This design was run with a modified .lib file in place of the original IHP SG13G2 PDK's. Gate delays, capacitances and power were changed (see the excerpt below), so these are not the results of the original IHP SG13G2. The PDK's .lef, .gds and wire RC files are unchanged.

$ cat config.mk
export PLATFORM = ihp-sg13g2
export DESIGN_NAME = sdram_cpu_seq
export DESIGN_NICKNAME = d
export VERILOG_FILES = /design/src/rtl/sdram_cpu_seq.sv
export SDC_FILE = /design/constraint.sdc
export NUM_CORES = 1
export LEC_CHECK = 0
export BUFFER_PORTS_ARGS = -buffer_cell sg13g2_buf_2
export CORE_AREA = 20 20 142 97
export CTS_CLUSTER_DIAMETER = 30
export CTS_CLUSTER_SIZE = 7
export DETAILED_ROUTE_END_ITERATION = 6
export DIE_AREA = 0 0 162 117
export LIB_FILES = /design/modified/sg13g2_stdcell_typ_1p20V_25C.lib
export MAX_ROUTING_LAYER = Metal4
export PLACE_DENSITY = 0.8
export SYNTH_ARGS = -nofsm -noshare
export SYNTH_HDL_FRONTEND = slang
export SYNTH_SLANG_ARGS = --single-unit
$ cat constraint.sdc
create_clock -name clk -period 1 [get_ports clk]
set_clock_uncertainty 0.2 [all_clocks]
set_input_delay 0.2 -clock clk [delete_from_list [all_inputs] [get_ports clk]]
set_output_delay 0.2 -clock clk [all_outputs]
set_load 0.01 [all_outputs]
$ cat src/rtl/sdram_cpu_seq.sv
// CPU-side request sequencer for the 6-state SDRAM cycle controller: turns a level
// req/ack handshake into slot-aligned oe/we strobes. Optional: SDRAM_CPU_SEQ_POSTED_WRITE_EN.
module sdram_cpu_seq #(
  parameter int SLOT_CLKS = 6,
  parameter int CNT_W     = 4
) (
  input  logic        clk,
  input  logic        init,
  input  logic        cpu_req,
  input  logic        cpu_we,
  input  logic [24:0] cpu_addr,
  input  logic [7:0]  cpu_din,
  output logic [7:0]  cpu_dout,
  output logic        cpu_ack,
  output logic        busy,
  output logic        sd_oe,
  output logic        sd_we,
  output logic [24:0] sd_addr,
  output logic [7:0]  sd_din,
  input  logic [7:0]  sd_dout
);

  typedef enum logic [1:0] {IDLE, STROBE, RELEASE, CAPTURE} state_t;

  // Each phase lasts SLOT_CLKS+1 clocks so it always spans one controller q==0 sample.
  localparam logic [CNT_W-1:0] LAST = CNT_W'(SLOT_CLKS);

  state_t           state;
  logic [CNT_W-1:0] cnt;
  logic             op;

  always_ff @(posedge clk) begin
    if (init) begin
      state    <= IDLE;
      cnt      <= '0;
      op       <= 1'b0;
      sd_oe    <= 1'b0;
      sd_we    <= 1'b0;
      cpu_ack  <= 1'b0;
      busy     <= 1'b0;
      cpu_dout <= 8'h00;
      sd_addr  <= '0;
      sd_din   <= '0;
    end else begin
      cpu_ack <= 1'b0;
      cnt     <= cnt + CNT_W'(1);
      case (state)
        IDLE: begin
          sd_oe <= 1'b0;
          sd_we <= 1'b0;
          if (cpu_req) begin
            sd_addr <= cpu_addr;
            sd_din  <= cpu_din;
            op      <= cpu_we;
            busy    <= 1'b1;
            cnt     <= '0;
            state   <= STROBE;
          end
        end
        STROBE: begin
          sd_oe <= ~op;
          sd_we <= op;
`ifdef SDRAM_CPU_SEQ_POSTED_WRITE_EN
          // Posted write: release the CPU on the first strobe clock, keep running.
          if (op && cnt == '0) cpu_ack <= 1'b1;
`endif
          if (cnt == LAST) begin
            cnt   <= '0;
            state <= RELEASE;
          end
        end
        RELEASE: begin
          sd_oe <= 1'b0;
          sd_we <= 1'b0;
          if (cnt == LAST) begin
            cnt   <= '0;
            state <= CAPTURE;
          end
        end
        CAPTURE: begin
          if (!op) cpu_dout <= sd_dout;
`ifdef SDRAM_CPU_SEQ_POSTED_WRITE_EN
          cpu_ack <= ~op;
`else
          cpu_ack <= 1'b1;
`endif
          busy  <= 1'b0;
          cnt   <= '0;
          state <= IDLE;
        end
        default: begin
          sd_oe <= 1'b0;
          sd_we <= 1'b0;
          busy  <= 1'b0;
          cnt   <= '0;
          state <= IDLE;
        end
      endcase
    end
  end

endmodule
$ cat ihp-sg13g2_excerpts/config.mk
# From ihp-sg13g2/config.mk (excerpt)
# A value set with ?= is a default, which the design's own settings replace.
export DONT_USE_CELLS += \
sg13g2_lgcp_1 \
sg13g2_sighold \
sg13g2_slgcp_1 \
sg13g2_dfrbp_2
export IO_PLACER_V ?= Metal2
export IO_PLACER_H ?= Metal3
export CORE_MARGIN ?= 17.5
export PLACE_DENSITY ?= 0.65
export MIN_ROUTING_LAYER    ?= Metal2
export MAX_ROUTING_LAYER    ?= Metal5
$ cat ihp-sg13g2_excerpts/tech.lef
# From ihp-sg13g2/lef/sg13g2_tech.lef (excerpt)
LAYER Metal2
  TYPE ROUTING ;
  DIRECTION VERTICAL ;
  PITCH 0.48 ;
  WIDTH 0.20 ;
END Metal2
LAYER Metal3
  TYPE ROUTING ;
  DIRECTION HORIZONTAL ;
  PITCH 0.42 ;
  WIDTH 0.20 ;
END Metal3
LAYER Metal4
  TYPE ROUTING ;
  DIRECTION VERTICAL ;
  PITCH 0.48 ;
  WIDTH 0.20 ;
END Metal4
LAYER Metal5
  TYPE ROUTING ;
  DIRECTION HORIZONTAL ;
  PITCH 0.42 ;
  WIDTH 0.20 ;
END Metal5
# From ihp-sg13g2/lef/sg13g2_stdcell.lef (excerpt)
SITE CoreSite
  CLASS CORE ;
  SIZE 0.48 BY 3.78 ;
END CoreSite
$ cat ihp-sg13g2_excerpts/setRC.tcl
# From ihp-sg13g2/setRC.tcl (excerpt)
# Resistance in kohm and capacitance in pF, per um of wire. Final timing uses extracted values instead.
set_layer_rc -layer Metal2 -resistance 2.53519E-03 -capacitance 1.69121E-04
set_layer_rc -layer Metal3 -resistance 1.54329E-03 -capacitance 1.82832E-04
set_layer_rc -layer Metal4 -resistance 6.31424E-04 -capacitance 1.66454E-04
set_layer_rc -layer Metal5 -resistance 6.84051E-04 -capacitance 8.57431E-05
set_wire_rc -signal -resistance 2.07259E-03 -capacitance 1.73072E-04
set_wire_rc -clock -resistance 2.48603E-03 -capacitance 1.44812E-04
$ cat ihp-sg13g2_excerpts/modified/cells.lib
/* modified .lib (not the original values) */
/* Excerpt of the modified library that the flow read. It holds, for a selection of cell families,
   the type with the most instances after synthesis of run 1. Some cells of the worst setup path
   after synthesis of run 1 are included. Some of that path's arcs have their delay table, with only
   the index points near the path's slews and loads. Further tables are examples, with their first
   few index points only. Everything else is left out. */
/* /design/modified/sg13g2_stdcell_typ_1p20V_25C.lib (modified) */
library (sg13g2_stdcell_typ_1p20V_25C) {
  delay_model : table_lookup;
  capacitive_load_unit (1,pf);
  leakage_power_unit : "1pW";
  time_unit : "1ns";
  voltage_unit : "1V";
  input_threshold_pct_fall : 50;
  input_threshold_pct_rise : 50;
  nom_voltage : 1.2;
  output_threshold_pct_fall : 50;
  output_threshold_pct_rise : 50;
  slew_lower_threshold_pct_fall : 20;
  slew_lower_threshold_pct_rise : 20;
  slew_upper_threshold_pct_fall : 80;
  slew_upper_threshold_pct_rise : 80;
  power_lut_template (POWER_7x7ds1) {
    variable_1 : input_transition_time;
    variable_2 : total_output_net_capacitance;
  }
  lu_table_template (TIMING_DELAY_7x7ds1) {
    variable_1 : input_net_transition;
    variable_2 : total_output_net_capacitance;
  }
  power_lut_template (passive_POWER_7x1ds1) {
    variable_1 : input_transition_time;
  }
  cell (sg13g2_a21oi_2) {
    area : 14.5152;
    cell_leakage_power : 132.789;
    pin (Y) {
      direction : "output";
      function : "!((A1*A2)+B1)";
      timing () {
        related_pin : "A1";
        timing_sense : negative_unate;
        timing_type : combinational;
        cell_rise (TIMING_DELAY_7x7ds1) {
          index_1 ("0.0186, 0.0966");
          index_2 ("0.001, 0.0468, 0.078");
          values ( \
            "0.0448237, 0.187446, 0.282452", \
            "0.0706628, 0.221438, 0.316927" \
          );
        }
      }
      internal_power () {
        related_pin : "B1";
        rise_power (POWER_7x7ds1) {
          index_1 ("0.0186, 0.0966");
          index_2 ("0.001, 0.0468");
          values ( \
            "0.00379724, 0.00467082", \
            "0.0037855, 0.00429297" \
          );
        }
      }
    }
    pin (A1) {
      direction : "input";
      capacitance : 0.00482482;
      rise_capacitance : 0.00477923;
      fall_capacitance : 0.00487041;
    }
    pin (A2) {
      direction : "input";
      capacitance : 0.00504663;
      rise_capacitance : 0.00512223;
      fall_capacitance : 0.00497104;
    }
    pin (B1) {
      direction : "input";
      capacitance : 0.00468129;
      rise_capacitance : 0.00479877;
      fall_capacitance : 0.0045638;
    }
  }
  cell (sg13g2_and2_1) {
    area : 9.072;
    pin (X) {
      direction : "output";
      function : "(A*B)";
      timing () {
        related_pin : "B";
        timing_sense : positive_unate;
        timing_type : combinational;
        cell_rise (TIMING_DELAY_7x7ds1) {
          index_1 ("0.0186, 0.0966");
          index_2 ("0.001, 0.0234");
          values ( \
            "0.071573, 0.141104", \
            "0.1028, 0.173128" \
          );
        }
      }
    }
    pin (A) {
      direction : "input";
      capacitance : 0.00272054;
      rise_capacitance : 0.00272248;
      fall_capacitance : 0.00271859;
    }
    pin (B) {
      direction : "input";
      capacitance : 0.00271365;
      rise_capacitance : 0.00277077;
      fall_capacitance : 0.00265653;
    }
  }
  cell (sg13g2_and3_1) {
    area : 12.7008;
    cell_leakage_power : 108.53;
    pin (X) {
      direction : "output";
      function : "(A*B*C)";
    }
    pin (A) {
      direction : "input";
      capacitance : 0.00271322;
      rise_capacitance : 0.0027056;
      fall_capacitance : 0.00272083;
    }
    pin (B) {
      direction : "input";
      capacitance : 0.00269042;
      rise_capacitance : 0.00273549;
      fall_capacitance : 0.00264535;
    }
    pin (C) {
      direction : "input";
      capacitance : 0.00269905;
      rise_capacitance : 0.00275697;
      fall_capacitance : 0.00264113;
    }
  }
  cell (sg13g2_buf_1) {
    area : 7.2576;
    cell_leakage_power : 61.7775;
    pin (X) {
      direction : "output";
      function : "A";
    }
    pin (A) {
      direction : "input";
      capacitance : 0.00208232;
      rise_capacitance : 0.00210931;
      fall_capacitance : 0.00205533;
    }
  }
  cell (sg13g2_buf_8) {
    area : 23.5872;
    pin (X) {
      direction : "output";
      function : "A";
      timing () {
        related_pin : "A";
        timing_sense : positive_unate;
        timing_type : combinational;
        cell_rise (TIMING_DELAY_7x7ds1) {
          index_1 ("0.0186, 0.0966");
          index_2 ("0.001, 0.1872");
          values ( \
            "0.0553117, 0.127424", \
            "0.0927417, 0.166018" \
          );
        }
        cell_fall (TIMING_DELAY_7x7ds1) {
          index_1 ("0.0186, 0.0966");
          index_2 ("0.001, 0.1872");
          values ( \
            "0.0624104, 0.127298", \
            "0.099196, 0.165281" \
          );
        }
      }
    }
    pin (A) {
      direction : "input";
      capacitance : 0.00788052;
      rise_capacitance : 0.00801214;
      fall_capacitance : 0.0077489;
    }
  }
  cell (sg13g2_dfrbpq_1) {
    area : 48.9888;
    cell_leakage_power : 454.359;
    pin (Q) {
      direction : "output";
      function : "IQ";
      timing () {
        related_pin : "CLK";
        timing_sense : non_unate;
        timing_type : rising_edge;
        cell_fall (TIMING_DELAY_7x7ds1) {
          index_1 ("0.0186, 0.0966");
          index_2 ("0.001, 0.0234, 0.039");
          values ( \
            "0.0971996, 0.131744, 0.153551", \
            "0.120893, 0.155517, 0.17741" \
          );
        }
      }
    }
    pin (CLK) {
      direction : "input";
      capacitance : 0.00252041;
      rise_capacitance : 0.00270211;
      fall_capacitance : 0.00230842;
      internal_power () {
        rise_power (passive_POWER_7x1ds1) {
          index_1 ("0.0186, 0.0966");
          values ( \
            "0.0122619, 0.0118332" \
          );
        }
      }
    }
    pin (D) {
      direction : "input";
      capacitance : 0.00129185;
      rise_capacitance : 0.00128267;
      fall_capacitance : 0.00130105;
    }
    pin (RESET_B) {
      direction : "input";
      capacitance : 0.00462886;
      rise_capacitance : 0.0046379;
      fall_capacitance : 0.00462133;
    }
    ff (IQ,IQN) {
      clear : "RESET_B'";
      clocked_on : "CLK";
      next_state : "D";
    }
  }
  cell (sg13g2_inv_1) {
    area : 5.4432;
    cell_leakage_power : 35.9118;
    pin (Y) {
      direction : "output";
      function : "!(A)";
      timing () {
        related_pin : "A";
        timing_sense : negative_unate;
        timing_type : combinational;
        cell_rise (TIMING_DELAY_7x7ds1) {
          index_1 ("0.0186, 0.0966, 0.174");
          index_2 ("0.001, 0.0234, 0.039");
          values ( \
            "0.0119275, 0.0492402, 0.0743195", \
            "0.0231034, 0.0738798, 0.0999584", \
            "0.0286864, 0.0933974, 0.122517" \
          );
        }
      }
    }
    pin (A) {
      direction : "input";
      capacitance : 0.00220794;
      rise_capacitance : 0.00224778;
      fall_capacitance : 0.0021681;
    }
  }
  cell (sg13g2_nand2_1) {
    area : 7.2576;
    cell_leakage_power : 36.5605;
    pin (Y) {
      direction : "output";
      function : "!(A*B)";
      internal_power () {
        related_pin : "B";
        rise_power (POWER_7x7ds1) {
          index_1 ("0.0186, 0.0966, 0.174");
          index_2 ("0.001, 0.0234, 0.039");
          values ( \
            "0.00187979, 0.00202197, 0.00199818", \
            "0.00173278, 0.00189078, 0.00189579", \
            "0.00184489, 0.00183136, 0.00186712" \
          );
        }
      }
    }
    pin (A) {
      direction : "input";
      capacitance : 0.00300137;
      rise_capacitance : 0.00304475;
      fall_capacitance : 0.00295799;
    }
    pin (B) {
      direction : "input";
      capacitance : 0.00309724;
      rise_capacitance : 0.00321987;
      fall_capacitance : 0.00297461;
    }
  }
  cell (sg13g2_nand2_2) {
    area : 10.8864;
    pin (Y) {
      direction : "output";
      function : "!(A*B)";
      timing () {
        related_pin : "B";
        timing_sense : negative_unate;
        timing_type : combinational;
        cell_fall (TIMING_DELAY_7x7ds1) {
          index_1 ("0.0186, 0.0966, 0.174");
          index_2 ("0.001, 0.0468");
          values ( \
            "0.0321982, 0.127858", \
            "0.0550613, 0.163347", \
            "0.0678972, 0.193635" \
          );
        }
      }
    }
    pin (A) {
      direction : "input";
      capacitance : 0.00581528;
      rise_capacitance : 0.00591159;
      fall_capacitance : 0.00571899;
    }
    pin (B) {
      direction : "input";
      capacitance : 0.00594166;
      rise_capacitance : 0.0061904;
      fall_capacitance : 0.00569291;
    }
  }
  cell (sg13g2_nor2_2) {
    area : 10.8864;
    pin (Y) {
      direction : "output";
      function : "!(A+B)";
      timing () {
        related_pin : "B";
        timing_sense : negative_unate;
        timing_type : combinational;
        cell_rise (TIMING_DELAY_7x7ds1) {
          index_1 ("0.0186, 0.0966");
          index_2 ("0.001, 0.0234");
          values ( \
            "0.0189471, 0.0605835", \
            "0.0314668, 0.0812776" \
          );
        }
      }
    }
    pin (A) {
      direction : "input";
      capacitance : 0.00655775;
      rise_capacitance : 0.00650609;
      fall_capacitance : 0.00660942;
    }
    pin (B) {
      direction : "input";
      capacitance : 0.00633288;
      rise_capacitance : 0.00649877;
      fall_capacitance : 0.00616699;
    }
  }
  cell (sg13g2_nor3_1) {
    area : 9.072;
    cell_leakage_power : 44.6895;
    pin (Y) {
      direction : "output";
      function : "!(A+B+C)";
    }
    pin (A) {
      direction : "input";
      capacitance : 0.00340241;
      rise_capacitance : 0.00335625;
      fall_capacitance : 0.00344856;
    }
    pin (B) {
      direction : "input";
      capacitance : 0.00341515;
      rise_capacitance : 0.00340429;
      fall_capacitance : 0.00342602;
    }
    pin (C) {
      direction : "input";
      capacitance : 0.0032756;
      rise_capacitance : 0.00336308;
      fall_capacitance : 0.00318811;
    }
  }
  cell (sg13g2_o21ai_1) {
    area : 9.072;
    cell_leakage_power : 78.5168;
    pin (Y) {
      direction : "output";
      function : "!((A1+A2)*B1)";
      timing () {
        related_pin : "A1";
        timing_sense : negative_unate;
        timing_type : combinational;
        cell_rise (TIMING_DELAY_7x7ds1) {
          index_1 ("0.0186, 0.0966, 0.174");
          index_2 ("0.001, 0.0234, 0.039");
          values ( \
            "0.0554784, 0.18561, 0.274717", \
            "0.0791391, 0.212507, 0.301848", \
            "0.0945237, 0.235525, 0.325193" \
          );
        }
      }
    }
    pin (A1) {
      direction : "input";
      capacitance : 0.00374242;
      rise_capacitance : 0.00384524;
      fall_capacitance : 0.0036396;
    }
    pin (A2) {
      direction : "input";
      capacitance : 0.00370807;
      rise_capacitance : 0.00391557;
      fall_capacitance : 0.00350056;
    }
    pin (B1) {
      direction : "input";
      capacitance : 0.00356269;
      rise_capacitance : 0.00366258;
      fall_capacitance : 0.0034628;
    }
  }
  cell (sg13g2_or2_1) {
    area : 9.072;
    cell_leakage_power : 85.0223;
    pin (X) {
      direction : "output";
      function : "(A+B)";
      timing () {
        related_pin : "A";
        timing_sense : positive_unate;
        timing_type : combinational;
        cell_rise (TIMING_DELAY_7x7ds1) {
          index_1 ("0.0186, 0.0966, 0.174");
          index_2 ("0.001, 0.0234, 0.039");
          values ( \
            "0.042275, 0.0917557, 0.124331", \
            "0.0701478, 0.120021, 0.152636", \
            "0.0881227, 0.138648, 0.171232" \
          );
        }
      }
    }
    pin (A) {
      direction : "input";
      capacitance : 0.00227125;
      rise_capacitance : 0.00226256;
      fall_capacitance : 0.00227993;
    }
    pin (B) {
      direction : "input";
      capacitance : 0.00211335;
      rise_capacitance : 0.00216104;
      fall_capacitance : 0.00206565;
    }
  }
  cell (sg13g2_tiehi) {
    area : 7.2576;
    cell_leakage_power : 34.259;
    pin (L_HI) {
      direction : "output";
      function : "1";
    }
  }
  cell (sg13g2_xor2_1) {
    area : 14.5152;
    cell_leakage_power : 147.854;
    pin (X) {
      direction : "output";
      function : "(A^B)";
      timing () {
        related_pin : "A";
        timing_sense : non_unate;
        timing_type : combinational;
        cell_rise (TIMING_DELAY_7x7ds1) {
          index_1 ("0.0186, 0.0966");
          index_2 ("0.001, 0.0234");
          values ( \
            "0.0634243, 0.20592", \
            "0.0943268, 0.241668" \
          );
        }
      }
    }
    pin (A) {
      direction : "input";
      capacitance : 0.00471112;
      rise_capacitance : 0.00476719;
      fall_capacitance : 0.00465504;
    }
    pin (B) {
      direction : "input";
      capacitance : 0.0042112;
      rise_capacitance : 0.00427775;
      fall_capacitance : 0.00414465;
    }
  }
}
(results with the modified .lib)
; ---- Word level (Yosys, flattened, before mapping)
; Cells that the tools add are included.
[op_classes]
add_sub_neg = 1
eq_ne = 7
mux = 12
bitwise = 1
n_reduce_logical = 9
[ops]
columns = cell, n
row1 = 4-bit case mux with 3 select lines, 1
row2 = 4-bit 2-to-1 mux, 2
row3 = 2-bit case mux with 4 select lines, 1
row4 = 2-bit 2-to-1 mux, 3
row5 = 2-bit inequality test (second input constant), 3
row6 = 1-bit case mux with 2 select lines, 3
row7 = 2-bit AND reduction, 3
row8 = 4-bit by 1-bit adder with 4-bit output (second input constant), 1
row9 = 2-bit == test (second input constant), 2
row10 = 4-bit by 3-bit == test with 1-bit output (second input constant), 1
row11 = 2-bit nonzero test, 2
row12 = 2-bit OR reduction, 2
row13 = 3-bit AND reduction, 1
row14 = 2-bit by 1-bit == test with 1-bit output (second input constant), 1
row15 = 2-bit zero test, 1
row16 = 1-bit 2-to-1 mux, 2
row17 = 1-bit inverter, 1
[word_totals]
reg_bits = 52
in_bits = 45
output_inout_bits = 45

; ---- Longest topological paths before layout
; Gate-level depths: netlist of run 1.
[depth]
depth_word = 3
depth_mapped = 7

; ---- Worst setup path after synthesis of run 1
; Ideal clock, no wire load.
[synth_timing]
path_kind = register to register
start = register state[0]
end = register sd_addr[10]
setup_ns = 0.080
arrival_time_ns = 0.576
t_required_ns = 0.720
setup_slack_ns = 0.143
path_stages_with_launch = 8
path_buffers = 3
cell_sequence = dfrbpq_1 buf_8 nor2_2 and2_1 buf_8 buf_16 nand2_2 a21oi_2
[synth_via]
elab_chain_cells = 2
[synth_lines]
columns = item, line_no
row1 = start: declaration, 28  ; state_t state;
row2 = start signal: assignment, 34  ; state <= IDLE;
row3 = start signal: assignment, 57  ; state <= STROBE;
row4 = start signal: assignment, 69  ; state <= RELEASE;
row5 = 2-bit zero test, 47  ; case (state)
row6 = 2-bit AND reduction (no source line), n/a
row7 = end signal: assignment, 52  ; sd_addr <= cpu_addr;
row8 = end: declaration, 18  ; output logic [24:0] sd_addr,
; Every way passes these cells.
; A chain may end at the register's enable or synchronous reset.

; ---- Final worst setup path of run 1
[layout_timing]
start = register state[0]
end = register sd_din[4]
[layout_via]
elab_chain_cells = 2
[layout_lines]
columns = item, line_no
row1 = 2-bit zero test, 47
row2 = 2-bit AND reduction (no source line), n/a
row3 = end signal: assignment, 53  ; sd_din <= cpu_din;
row4 = end: declaration, 19  ; output logic [7:0] sd_din,
; Every way passes these cells.

; ---- Cells and area after synthesis of run 1, for the excerpt's cell types
[synth_cell_usage]
columns = cell_type, n, area_um2
row1 = nand2_1, 59, 428.2
row2 = dfrbpq_1, 52, 2547.4
row3 = nand2_2, 31, 337.5
row4 = a21oi_2, 29, 420.9
row5 = buf_1, 6, 43.5
row6 = nor3_1, 4, 36.3
row7 = buf_8, 2, 47.2
row8 = xor2_1, 2, 29.0
row9 = inv_1, 2, 10.9
row10 = and3_1, 1, 12.7
row11 = nor2_2, 1, 10.9
row12 = and2_1, 1, 9.1
row13 = o21ai_1, 1, 9.1
row14 = or2_1, 1, 9.1
row15 = tiehi, 1, 7.3
row16 = types not in the excerpt (12), 39, 484.4
row17 = all cells, 232, 4443.4

; ---- Worst setup path after synthesis of run 1, arc by arc
; Ideal clock, no wire load.
[synth_path_start]
path_kind = register to register
launch_clk_at_ns = 0.0000
[synth_arcs]
columns = cell_type, pins, edge_in_out, in_slew_ns, fanout, load_pF, cell_delay_ns, out_arrival_ns
row1 = dfrbpq_1, CLK -> Q, rise -> fall, 0.0000, 1, 0.0078, 0.1020, 0.1020
row2 = buf_8, A -> X, fall -> fall, 0.0213, 8, 0.0294, 0.0736, 0.1755
row3 = nor2_2, B -> Y, fall -> rise, 0.0264, 2, 0.0090, 0.0353, 0.2108
row4 = and2_1, B -> X, rise -> rise, 0.0351, 1, 0.0080, 0.1000, 0.3108
row5 = buf_8, A -> X, rise -> rise, 0.0466, 8, 0.0640, 0.0932, 0.4041
row6 = buf_16, A -> X, rise -> rise, 0.0454, 10, 0.0619, 0.0802, 0.4843
row7 = nand2_2, B -> Y, rise -> fall, 0.0301, 1, 0.0049, 0.0438, 0.5281
row8 = a21oi_2, A1 -> Y, fall -> rise, 0.0268, 1, 0.0013, 0.0484, 0.5765
[synth_capture]
arrival_time_ns = 0.5765
t_required_ns = 0.7198
setup_slack_ns = 0.1432

(results with the modified .lib)
==> impl_metrics.csv, run 1 <==
group,metric,value,unit
placed_design,pre_cts_slack,-0.000484,ns
floorplanning,core,8720,µm²
floorplanning,die_area,19000,µm²
drt,wl,9.99,mm
drt,avgViaCountPerCell,4.77,
yosys,ys_ff_latch,52,
sta,slew_headroom,0.923,
grt,grt_pass1_vias,2268,
critical_path,r2r-end,"sd_din[4]",
finish,final_cell_mix,"buf_2 (94), nand2_1 (59), tiehi (52), dfrbpq_1 (50), dlygate4sd3_1 (45)",
finish,syn2layout_area_growth,47.9,%
sta,fmax,1.09,GHz
pwr,sequentialPowerShare,0.719,
pwr,p_leak,115,nW
floorplanning,dieHeight,117,µm
yosys,netlist_area,4440,µm²
finish,mostFrequentLayoutCell,"buf_2",
sta,tightest_slew,0.194,ns
yosys,synth_warnings,1,
critical_path,worstSetupStartpointType,"flip-flop",
sta,setup_viol,0,
sta,layout_setup_ws,0.0795,ns
sta,post-route-period-util,0.920,
clocking,cts_setup_buffers,0,
critical_path,cpMaxStageDelayCell,"dfrbpq_2",
grt,grt_max_degree,9,
drt,via_count,2090,
min_path,hold_path_end,"cpu_dout[1]",
sta,drv_fanout,0,
critical_path,r2r_slack,0.08,ns
sta,whs,0.0100,ns
yosys,ys_seq_area_frac,0.573,
drt,ant_nets,0,
drt,routedWlPerCell,22.8,µm
min_path,hp-start,"cpu_dout[1]",
placed_design,port_buffers,89,
drt,drt-initial-drc-count,108,
sta,finalHoldViolations,0,
yosys,synthCells,232,
finish,diodes,0,
outcome,status,"completed",
finish,utilization,0.753,
pwr,p_sw_frac,0.148,
grt,grt_pass1_wl,15.3,mm
drt,drt_pass1_iterations,4,
pwr,power_per_cell_area,692,nW/µm²
placed_design,place_area,5660,µm²
min_path,min_path_type,"flip-flop to flip-flop",
clocking,cts_buffer_depth,2,
clocking,cts_sinks,52,
floorplanning,start_util,0.509,
min_path,min_path_cells,2,
critical_path,critPathKind,"flip-flop to flip-flop",
clocking,cts_buffers,9,
critical_path,r2r_start,"state[0]",
clocking,root_buffer,"buf_4",
critical_path,worstPathMaxFanout,8,
finish,layout-drive-gt1-share,0.402,
grt,grt.total_usage,0.101,
floorplanning,die_w,162,µm
critical_path,r2r_cells,6,
sta,slew_viol_final,0,
yosys,avgSynthCellArea,19.2,µm²
pwr,p_clk_frac,0.175,
sta,timing.final.crit_period,0.920,ns
clocking,h-tree-depth,3,
critical_path,cp.arrival,0.87,ns
grt,grt_antenna_before_repair,0,
pwr,peakVddDrop,0.00721,V
yosys,synth.distinct_cells,27,
placed_design,dp_hpwl,7.52,mm
critical_path,required,0.95,ns
floorplanning,row_count,19,
floorplanning,tapCellCount,0,
floorplanning,ios,90,
finish,fin_nets,481,
grt,globalRouteOverflowTotal,0,
pwr,p_int,3.87,mW
critical_path,worstPathCellList,"nor2_2, and2_1, buf_8, buf_1, nand2_1, a21oi_1",
pwr,p_sw,673,µW
finish,final_cell_area,6570,µm²
run,drv_cap,0,
clocking,cts.reportedPaths.clkPinSlew,0.05,ns
critical_path,end_kind,"flip-flop",
clocking,clock_latency,0.23,ns
critical_path,slowest_delay,0.15,ns
pwr,pwr-share-comb,0.106,
clocking,cts_tree,"done",
sta,rsz0062_at_grt,"no",
drt,drc,0,
placed_design,gp_congestion,0.674,
[layout make-up]
type	instances	area (µm²)
clock buffer	13	167
fill	378	2150
inverter	2	10.9
multi-input combinational	162	1600
sequential	52	2550
tie	52	377
timing repair buffer	157	1870
[state kept, by name, summed over array words and instances (netlist names)]
name	count
busy	1
cnt	4
cpu_ack	1
cpu_dout	8
op	1
sd_addr	25
sd_din	8
sd_oe	1
sd_we	1
state	2
[synthesized netlist by cell type]
cell type	count	area, µm²
nand2_2	31	337
nand3_1	1	9.07
nor4_1	2	21.8
xnor2_1	1	14.5
or2_1	1	9.07
inv_1	2	10.9
buf_1	6	43.5
o21ai_1	1	9.07
a21oi_1	17	154
buf_2	1	9.07
buf_8	2	47.2
nor3_1	4	36.3
and2_1	1	9.07
and3_1	1	12.7
xor2_1	2	29.0
nor2_2	1	10.9
buf_4	3	43.5
a21oi_2	29	421
dfrbpq_1	52	2550
nor2b_1	2	18.1
buf_16	3	136
nand2_1	59	428
nand2b_1	3	27.2
tiehi	1	7.26
a22oi_1	1	10.8
nand4_1	1	10.9
nor2_1	4	29.0
[worst max path at each step]
stage	startpoint	end	slack, ns	depth (start not counted)
CTS	state[1]	sd_din[2]	0.06	5
global route	state[0]	sd_din[4]	0.01	6
floorplan	state[0]	sd_addr[10]	0.14	7
finish	state[0]	sd_din[4]	0.08	6
detailed placement	cpu_req	sd_din[2]	-0.0005	5
global placement	cpu_req	sd_din[3]	0.02	6
[routing by layer]
layer / up-vias / routed length, µm / GRT usage
Metal5: - / 0 / -
Metal4: 0 / 71 / 0
Metal3: 15 / 4110 / 0.106
Metal2: 919 / 5800 / 0.194
Metal1: 1156 / - / -
[power groups by stage]
stage	Combinational, mW	Sequential, mW	Clock (mW)
after floorplan	0.202	3.31	0
after global routing	0.526	3.27	0.879
final	0.482	3.27	0.796
after CTS	0.478	3.27	0.810
after global placement	0.368	3.31	0
after detailed placement	0.375	3.31	0
[what timing repair did]
item / in CTS / in global routing
gates resized for setup: 0 / 2
hold buffers: 45 / 0
hold endpoints to repair: 47 / 0
setup endpoints to repair: 0 / 7
[per-stage QoR]
stage                     std cells  power [mW]  setup TNS (ns)
after floorplan                 283        3.52               0
after global placement          380        3.67               0
after detailed placement        380        3.68       -0.000484
after CTS                       438        4.55               0
after global routing            438        4.67               0
final                           438        4.55               0
[critical path, delay by kind of cell (launching register included)]
kind	cells	cell delay (ns)
flip-flops	1	0.15
AND/OR/NAND/NOR	3	0.22
buffers and inverters	2	0.20
AO/OA/AOI/OAI	1	0.07
[cells by family (layout without fill, tap and decap cells)]
logic type                after synthesis  after routing  share of synthesized area
xor gates and xnor gates                3              3                    0.00980
other                                   1             52                    0.00163
DFF                                    52             52                      0.573
and+or+nand+nor                       111            111                      0.216
buffers and inverters                  17            172                     0.0653
AOI/OAI and AO/OA                      48             48                      0.134
(Power assumes the default switching activity.)
==> run 2, diff against run 1 <==
--- a/config.mk
+++ b/config.mk
@@ -11,6 +11,7 @@
 export CTS_CLUSTER_SIZE = 7
 export DETAILED_ROUTE_END_ITERATION = 6
 export DIE_AREA = 0 0 162 117
+export GPL_TIMING_DRIVEN = 0
 export LIB_FILES = /design/modified/sg13g2_stdcell_typ_1p20V_25C.lib
 export MAX_ROUTING_LAYER = Metal4
 export PLACE_DENSITY = 0.8
==> constraint.sdc (replaced) <==
create_clock -name clk -period 1 [get_ports clk]
set_clock_uncertainty 0.2 [all_clocks]
set_input_delay 0 -clock clk [delete_from_list [all_inputs] [get_ports clk]]
set_output_delay 0 -clock clk [all_outputs]
set_load 0.01 [all_outputs]
(results with the modified .lib)
==> run 2 against run 1 <==
  * Sequential cell count unchanged
  * Largest power group unchanged
  * Worst setup slack worse by 0.053 ns
  * First-iteration DRC count down 37%
  * Critical endpoint is now sd_addr[7]
  * Global-route usage down 0.25 points
  * Die area unchanged
  * Highest routed layer unchanged
==> impl_metrics.csv, run 2 (synthesized netlist as in run 1, its figures left out) <==
group,metric,value,unit
outcome,status,"completed",
pwr,p_int,3.90,mW
critical_path,worstPathMaxFanout,8,
floorplanning,row_count,19,
placed_design,dpl.cell_count,382,
sta,timing.final.crit_period,0.973,ns
min_path,hp-start,"cpu_dout[0]",
sta,slew_viol_final,0,
run,drv_cap,0,
critical_path,slowest_delay,0.36,ns
finish,fin_nets,489,
clocking,clock_latency,0.22,ns
critical_path,r2r_start,"state[1]",
pwr,p_leak,112,nW
grt,grt_antenna_before_repair,0,
floorplanning,die_w,162,µm
floorplanning,die_area,19000,µm²
pwr,p_clk_frac,0.172,
finish,final_cell_area,6710,µm²
finish,largest_reg_flops,25,
drt,drt-initial-drc-count,68,
sta,tightest_slew,0.196,ns
clocking,h-tree-depth,3,
critical_path,required,0.95,ns
drt,avgViaCountPerCell,4.72,
floorplanning,dieHeight,117,µm
placed_design,port_buffers,88,
sta,layout_setup_ws,0.0265,ns
grt,globalRouteOverflowTotal,0,
sta,drv_fanout,0,
finish,final_cell_mix,"buf_2 (99), nand2_1 (59), tiehi (52), dfrbpq_1 (50), dlygate4sd3_1 (45)",
pwr,p_sw_frac,0.147,
clocking,cts_buffer_depth,2,
clocking,root_buffer,"buf_4",
sta,fmax,1.03,GHz
floorplanning,tapCellCount,0,
drt,wl,9.91,mm
critical_path,r2r_cells,7,
critical_path,worstSetupStartpointType,"input port",
min_path,min_path_cells,2,
finish,top_register,"sd_addr",
clocking,cts_buffers,9,
grt,grt_max_degree,9,
sta,whs,0.0159,ns
drt,routedWlPerCell,22.2,µm
pwr,p_sw,669,µW
floorplanning,ios,90,
sta,tns,0,ns
critical_path,critPathKind,"input port to flip-flop",
critical_path,r2r_slack,0.06,ns
critical_path,r2r-end,"sd_addr[22]",
placed_design,dp_hpwl,7.45,mm
clocking,cts.reportedPaths.clkPinSlew,0.04,ns
finish,syn2layout_area_growth,51.1,%
critical_path,cpMostUsedCell,"buf_2",
clocking,cts_tree,"done",
drt,drc,0,
pwr,power_per_cell_area,681,nW/µm²
pwr,sequentialPowerShare,0.715,
sta,slew_headroom,0.922,
drt,via_count,2103,
grt,grt.total_usage,0.0980,
sta,finalHoldViolations,0,
critical_path,cpMaxStageDelayCell,"dlygate4sd3_1",
grt,grt_pass1_wl,14.9,mm
sta,setup_viol,0,
min_path,min_path_type,"flip-flop to flip-flop",
finish,largestRegisters,"sd_addr: 25 flops, cpu_dout: 8 flops, sd_din: 8 flops",
finish,mostFrequentLayoutCell,"buf_2",
pwr,peakVddDrop,0.0113,V
finish,instances_no_fill,446,
placed_design,pre_cts_slack,-0.188,ns
sta,post-route-period-util,0.973,
sta,rsz0062_at_grt,"no",
critical_path,cp.arrival,0.92,ns
placed_design,place_area,5690,µm²
floorplanning,core,8720,µm²
critical_path,worstPathCellList,"dlygate4sd3_1, buf_2, nand2_2, buf_4, buf_2, nand2_1, a21oi_2",
finish,diodes,0,
clocking,cts_sinks,52,
floorplanning,start_util,0.509,
drt,ant_nets,0,
drt,drt_pass1_iterations,4,
critical_path,end_kind,"flip-flop",
placed_design,gp_congestion,0.667,
min_path,hold_path_end,"cpu_dout[0]",
pwr,pwr-share-comb,0.113,
grt,grt_pass1_vias,2238,
finish,layout-drive-gt1-share,0.408,
==> run 2: changes by cell type in the layout (fill, tap and decap cells not counted), sizes merged <==
cell	delta
buf	+8
==> run 2: power by group through the flow <==
stage / logic (mW) / registers, mW / clock network (mW)
after CTS: 0.510 / 3.26 / 0.815
after detailed placement: 0.386 / 3.30 / 0
after global placement: 0.368 / 3.30 / 0
final: 0.515 / 3.27 / 0.787
after floorplan: 0.202 / 3.31 / 0
after global routing: 0.558 / 3.27 / 0.884
==> run 2: worst max path at each step <==
stage                         from          end  slack, ns  cells past startpoint
after floorplan           state[0]  sd_addr[10]       0.14                      7
after global placement    state[0]  sd_addr[13]       0.10                      7
after detailed placement  state[0]  sd_addr[15]      -0.19                      8
after CTS                     init  sd_addr[11]      0.004                      5
after global routing       cpu_req   sd_addr[5]      0.006                      7
final                      cpu_req   sd_addr[7]       0.03                      7
==> run 2: cell type report <==
type	count	area, µm²
Buffer	14	256
Clock buffer	13	167
Fill cell	366	2010
Inverter	2	10.9
Multi-Input combinational cell	162	1600
Sequential cell	52	2550
Tie cell	52	377
Timing Repair Buffer	151	1750
==> run 2: layer usage <==
metal	vias up	GRT usage	wire length, µm
Metal1	1167	-	-
Metal2	916	0.186	5670
Metal3	20	0.106	4140
Metal4	0	0	97
Metal5	-	-	0
==> run 2: per-stage QoR <==
step                utilization  power [mW]
global route              0.770        4.71
global placement          0.643        3.67
CTS                       0.765        4.59
detailed placement        0.653        3.69
finish                    0.770        4.57
floorplan                     -        3.52
==> run 2: critical path: cells and delay by family <==
| family | cells | cell delay (ns) |
|---|---|---|
| AND/OR/NAND/NOR | 2 | 0.16 |
| AO/OA/AOI/OAI | 1 | 0.08 |
| buffers and inverters | 4 | 0.68 |
==> run 2: timing repair <==
item / in CTS / in global routing
gates cloned: 0 / 0
hold buffers: 45 / 0
endpoints found under the setup margin: 24 / 28
endpoints found under the hold margin: 52 / 0
setup buffers: 0 / 7
gates resized for setup: 14 / 5
pin swaps: 1 / 3
==> run 3, diff against run 2 <==
==> config.mk (replaced) <==
export PLATFORM = ihp-sg13g2
export DESIGN_NAME = sdram_cpu_seq
export DESIGN_NICKNAME = d
export VERILOG_FILES = /design/src/rtl/sdram_cpu_seq.sv
export SDC_FILE = /design/constraint.sdc
export NUM_CORES = 1
export LEC_CHECK = 0
export ABC_AREA = 1
export BUFFER_PORTS_ARGS = -buffer_cell sg13g2_buf_2
export CORE_AREA = 20 20 141 96
export CTS_CLUSTER_DIAMETER = 30
export CTS_CLUSTER_SIZE = 7
export DETAILED_ROUTE_END_ITERATION = 6
export DIE_AREA = 0 0 161 116
export GPL_TIMING_DRIVEN = 0
export LIB_FILES = /design/modified/sg13g2_stdcell_typ_1p20V_25C.lib
export MAX_ROUTING_LAYER = Metal4
export PLACE_DENSITY = 0.81
export SYNTH_ARGS = -nofsm -noshare
export SYNTH_HDL_FRONTEND = slang
export SYNTH_SLANG_ARGS = --single-unit
(results with the modified .lib)
==> run 3 against run 2 <==
  * The flow now finishes with violations (negative hold slack)
  * Global-route usage grew 1.9 points
  * Register-to-register slack worse by 0.02 ns
  * Maximum frequency shrank 1.1%
  * Synthesized cell count rose by 6.0%
  * Worst setup slack worse by 0.011 ns
  * Synthesized area shrank 0.90%
  * Clock power about the same
  * First-iteration DRC count rose by 49%
  * Sequential share of layout area decreased by 0.55 points
==> impl_metrics.csv, run 3 <==
group,metric,value,unit
drt,dr_wl_metal3,4.53,mm
run,drv_cap,0,
drt,drc,0,
finish,diodes,0,
yosys,synth_flop_cell,"dfrbpq_1",
grt,use_metal3,0.119,
sta,finalHoldViolations,4,
finish,top_register,"sd_addr",
yosys,synth.distinct_cells,18,
finish,fin_nets,511,
drt,via_count,2356,
floorplanning,ios,90,
critical_path,worstPathMaxFanout,8,
yosys,synthTopCellsByCount,"nor2_1 (103), dfrbpq_1 (52), nor3_2 (29)",
yosys,netlist_area,4400,µm²
yosys,synthCells,246,
pwr,peakVddDrop,0.00743,V
grt,grt_antenna_before_repair,0,
yosys,synthXorXnorAreaFrac,0.00989,
drt,drt-initial-drc-count,101,
clocking,h-tree-depth,3,
floorplanning,die_w,161,µm
floorplanning,core,8650,µm²
pwr,power_per_cell_area,709,nW/µm²
drt,ant_nets,0,
grt,grt.busiest_layer,"Metal2",
grt,globalRouteOverflowTotal,0,
floorplanning,dieHeight,116,µm
finish,final_cell_mix,"nor2_1 (102), buf_2 (100), dlygate4sd3_1 (57), dfrbpq_1 (52), tiehi (52)",
floorplanning,start_util,0.509,
finish,layout-drive-gt1-share,0.333,
critical_path,worstSetupStartpointType,"input port",
grt,metal2_usage,0.229,
finish,mostFrequentLayoutCell,"nor2_1",
drt,dr_wl_metal4,404,µm
sta,timing.final.crit_period,0.984,ns
finish,utilization,0.786,
clocking,clock_latency,0.22,ns
min_path,min_path_type,"flip-flop to flip-flop",
clocking,cts.reportedPaths.clkPinSlew,0.05,ns
sta,drv_fanout,0,
grt,grt.total_usage,0.117,
grt,grt_util_metal4,0.00169,
grt,grt_pass1_vias,2485,
pwr,p_leak,105,nW
drt,wl,11.3,mm
floorplanning,tapCellCount,0,
placed_design,dp_hpwl,7.91,mm
sta,setup_viol,0,
yosys,synth_compound_area_frac,0.00493,
critical_path,end_kind,"flip-flop",
critical_path,required,0.95,ns
outcome,violations,"negative hold slack",
finish,syn2layout_area_growth,54.5,%
clocking,root_buffer,"buf_4",
clocking,cts_buffer_depth,2,
yosys,synth-simple-area-share,0.335,
floorplanning,die_area,18700,µm²
sta,whs,-0.00863,ns
yosys,synth_comb_area_leader,"simple AND/OR/NAND/NOR gates",
yosys,yosysTopAreaCell,"dfrbpq_1",
clocking,cts_buffers,9,
yosys,yosysTopAreaCellShare,0.579,
sta,fmax,1.02,GHz
drt,routedWlPerCell,24.2,µm
sta,post-route-period-util,0.984,
critical_path,cp.arrival,0.94,ns
grt,grt_max_degree,9,
clocking,cts_sinks,52,
grt,grt_pass1_wl,17.6,mm
drt,avgViaCountPerCell,5.03,
yosys,synthTopCellsByArea,"dfrbpq_1 (58%), nor2_1 (17%), nor3_2 (11%)",
yosys,synth_mux_area_frac,0,
clocking,cts_tree,"done",
sta,slew_viol_final,0,
finish,largest_reg_flops,25,
floorplanning,row_count,19,
outcome,status,"complete, but fails checks",
finish,largestRegisters,"sd_addr: 25 flops, cpu_dout: 8 flops, sd_din: 8 flops",
yosys,ys_ff_latch,52,
drt,drt-metal2-wl,6.40,mm
critical_path,critPathKind,"input port to flip-flop",
placed_design,port_buffers,88,
yosys,synth_warnings,1,
yosys,synth.most_common_cell,"nor2_1",
sta,slew_headroom,0.887,
placed_design,gp_congestion,0.692,
yosys,avgSynthCellArea,17.9,µm²
sta,tightest_slew,0.284,ns
yosys,ys_seq_area_frac,0.579,
drt,drt_pass1_iterations,4,
==> run 3: cell types whose count changed in the layout (fill, tap and decap cells not counted), moves of 17 or more <==
cell | previous run | this run
nand2_1 | 59 | 3
nor2_1 | 4 | 102
nand2_2 | 31 | 0
a21oi_2 | 29 | 0
nor3_2 | 0 | 29
a21oi_1 | 17 | 0
==> run 3: worst paths after layout <==
path | startpoint | to | slack, ns | cells past startpoint
setup / recovery | cpu_req | sd_addr[3] | 0.02 | 10
hold reg to reg | sd_din[6] | sd_din[6] | -0.009 | 2
setup reg to reg | state[0] | sd_addr[3] | 0.04 | 9
hold / removal | sd_din[6] | sd_din[6] | -0.009 | 2
==> run 3: metal layers <==
metal	share of wire	up-vias
Metal1	-	1207
Metal2	0.56	1080
Metal3	0.40	69
Metal4	0.036	0
Metal5	0	-
==> run 3: report_power, final <==
group | switching [mW] | internal, mW
Clock | 0.411 | 0.379
Sequential | 0.0554 | 3.31
Combinational | 0.334 | 0.337
==> run 3: metrics by stage <==
step | std cells | worst slack [ns] | total power [mW] | instance area [µm²] | TNS (ns)
after floorplan | 297 | 0.260 | 3.69 | 4770 | 0
after global placement | 385 | 0.157 | 3.89 | 5570 | 0
after detailed placement | 398 | -0.207 | 3.93 | 5670 | -4.74
after CTS | 464 | 0.0193 | 4.82 | 6720 | 0
after global routing | 468 | -0.00860 | 4.99 | 6800 | -0.0325
final | 468 | 0.0157 | 4.82 | 6800 | 0
==> run 3: cell families after synthesis <==
group	after synthesis
DFF	52
other	1
buffers and inverters	28
AOI/OAI and AO/OA	2
xor gates and xnor gates	3
and+or+nand+nor	160
==> run 3: worst max-delay path, cell delays in order <==
cell and delay [ns]:
buf_2 0.05, dlygate4sd3_1 0.38, inv_1 0.03, nor2_2 0.06, buf_8 0.10, inv_4 0.03
buf_8 0.07, buf_2 0.11, nor2_1 0.07, nor3_2 0.03
==> run 3: layout make-up <==
| type | count | area (µm²) |
|---|---|---|
| Sequential cell | 52 | 2550 |
| Timing Repair Buffer | 158 | 1860 |
| Fill cell | 361 | 1850 |
| Multi-Input combinational cell | 165 | 1550 |
| Tie cell | 52 | 377 |
| Buffer | 12 | 210 |
| Clock buffer | 13 | 167 |
| Inverter | 16 | 96.2 |
==> run 3: repair_timing <==
action / 4_1_cts / 5_1_grt
resized for setup: 8 / 4
pin swaps: 0 / 0
setup endpoints to repair: 28 / 18
hold buffers: 53 / 4
endpoints found under the hold margin: 50 / 17
gates cloned: 0 / 0
setup buffers: 0 / 0
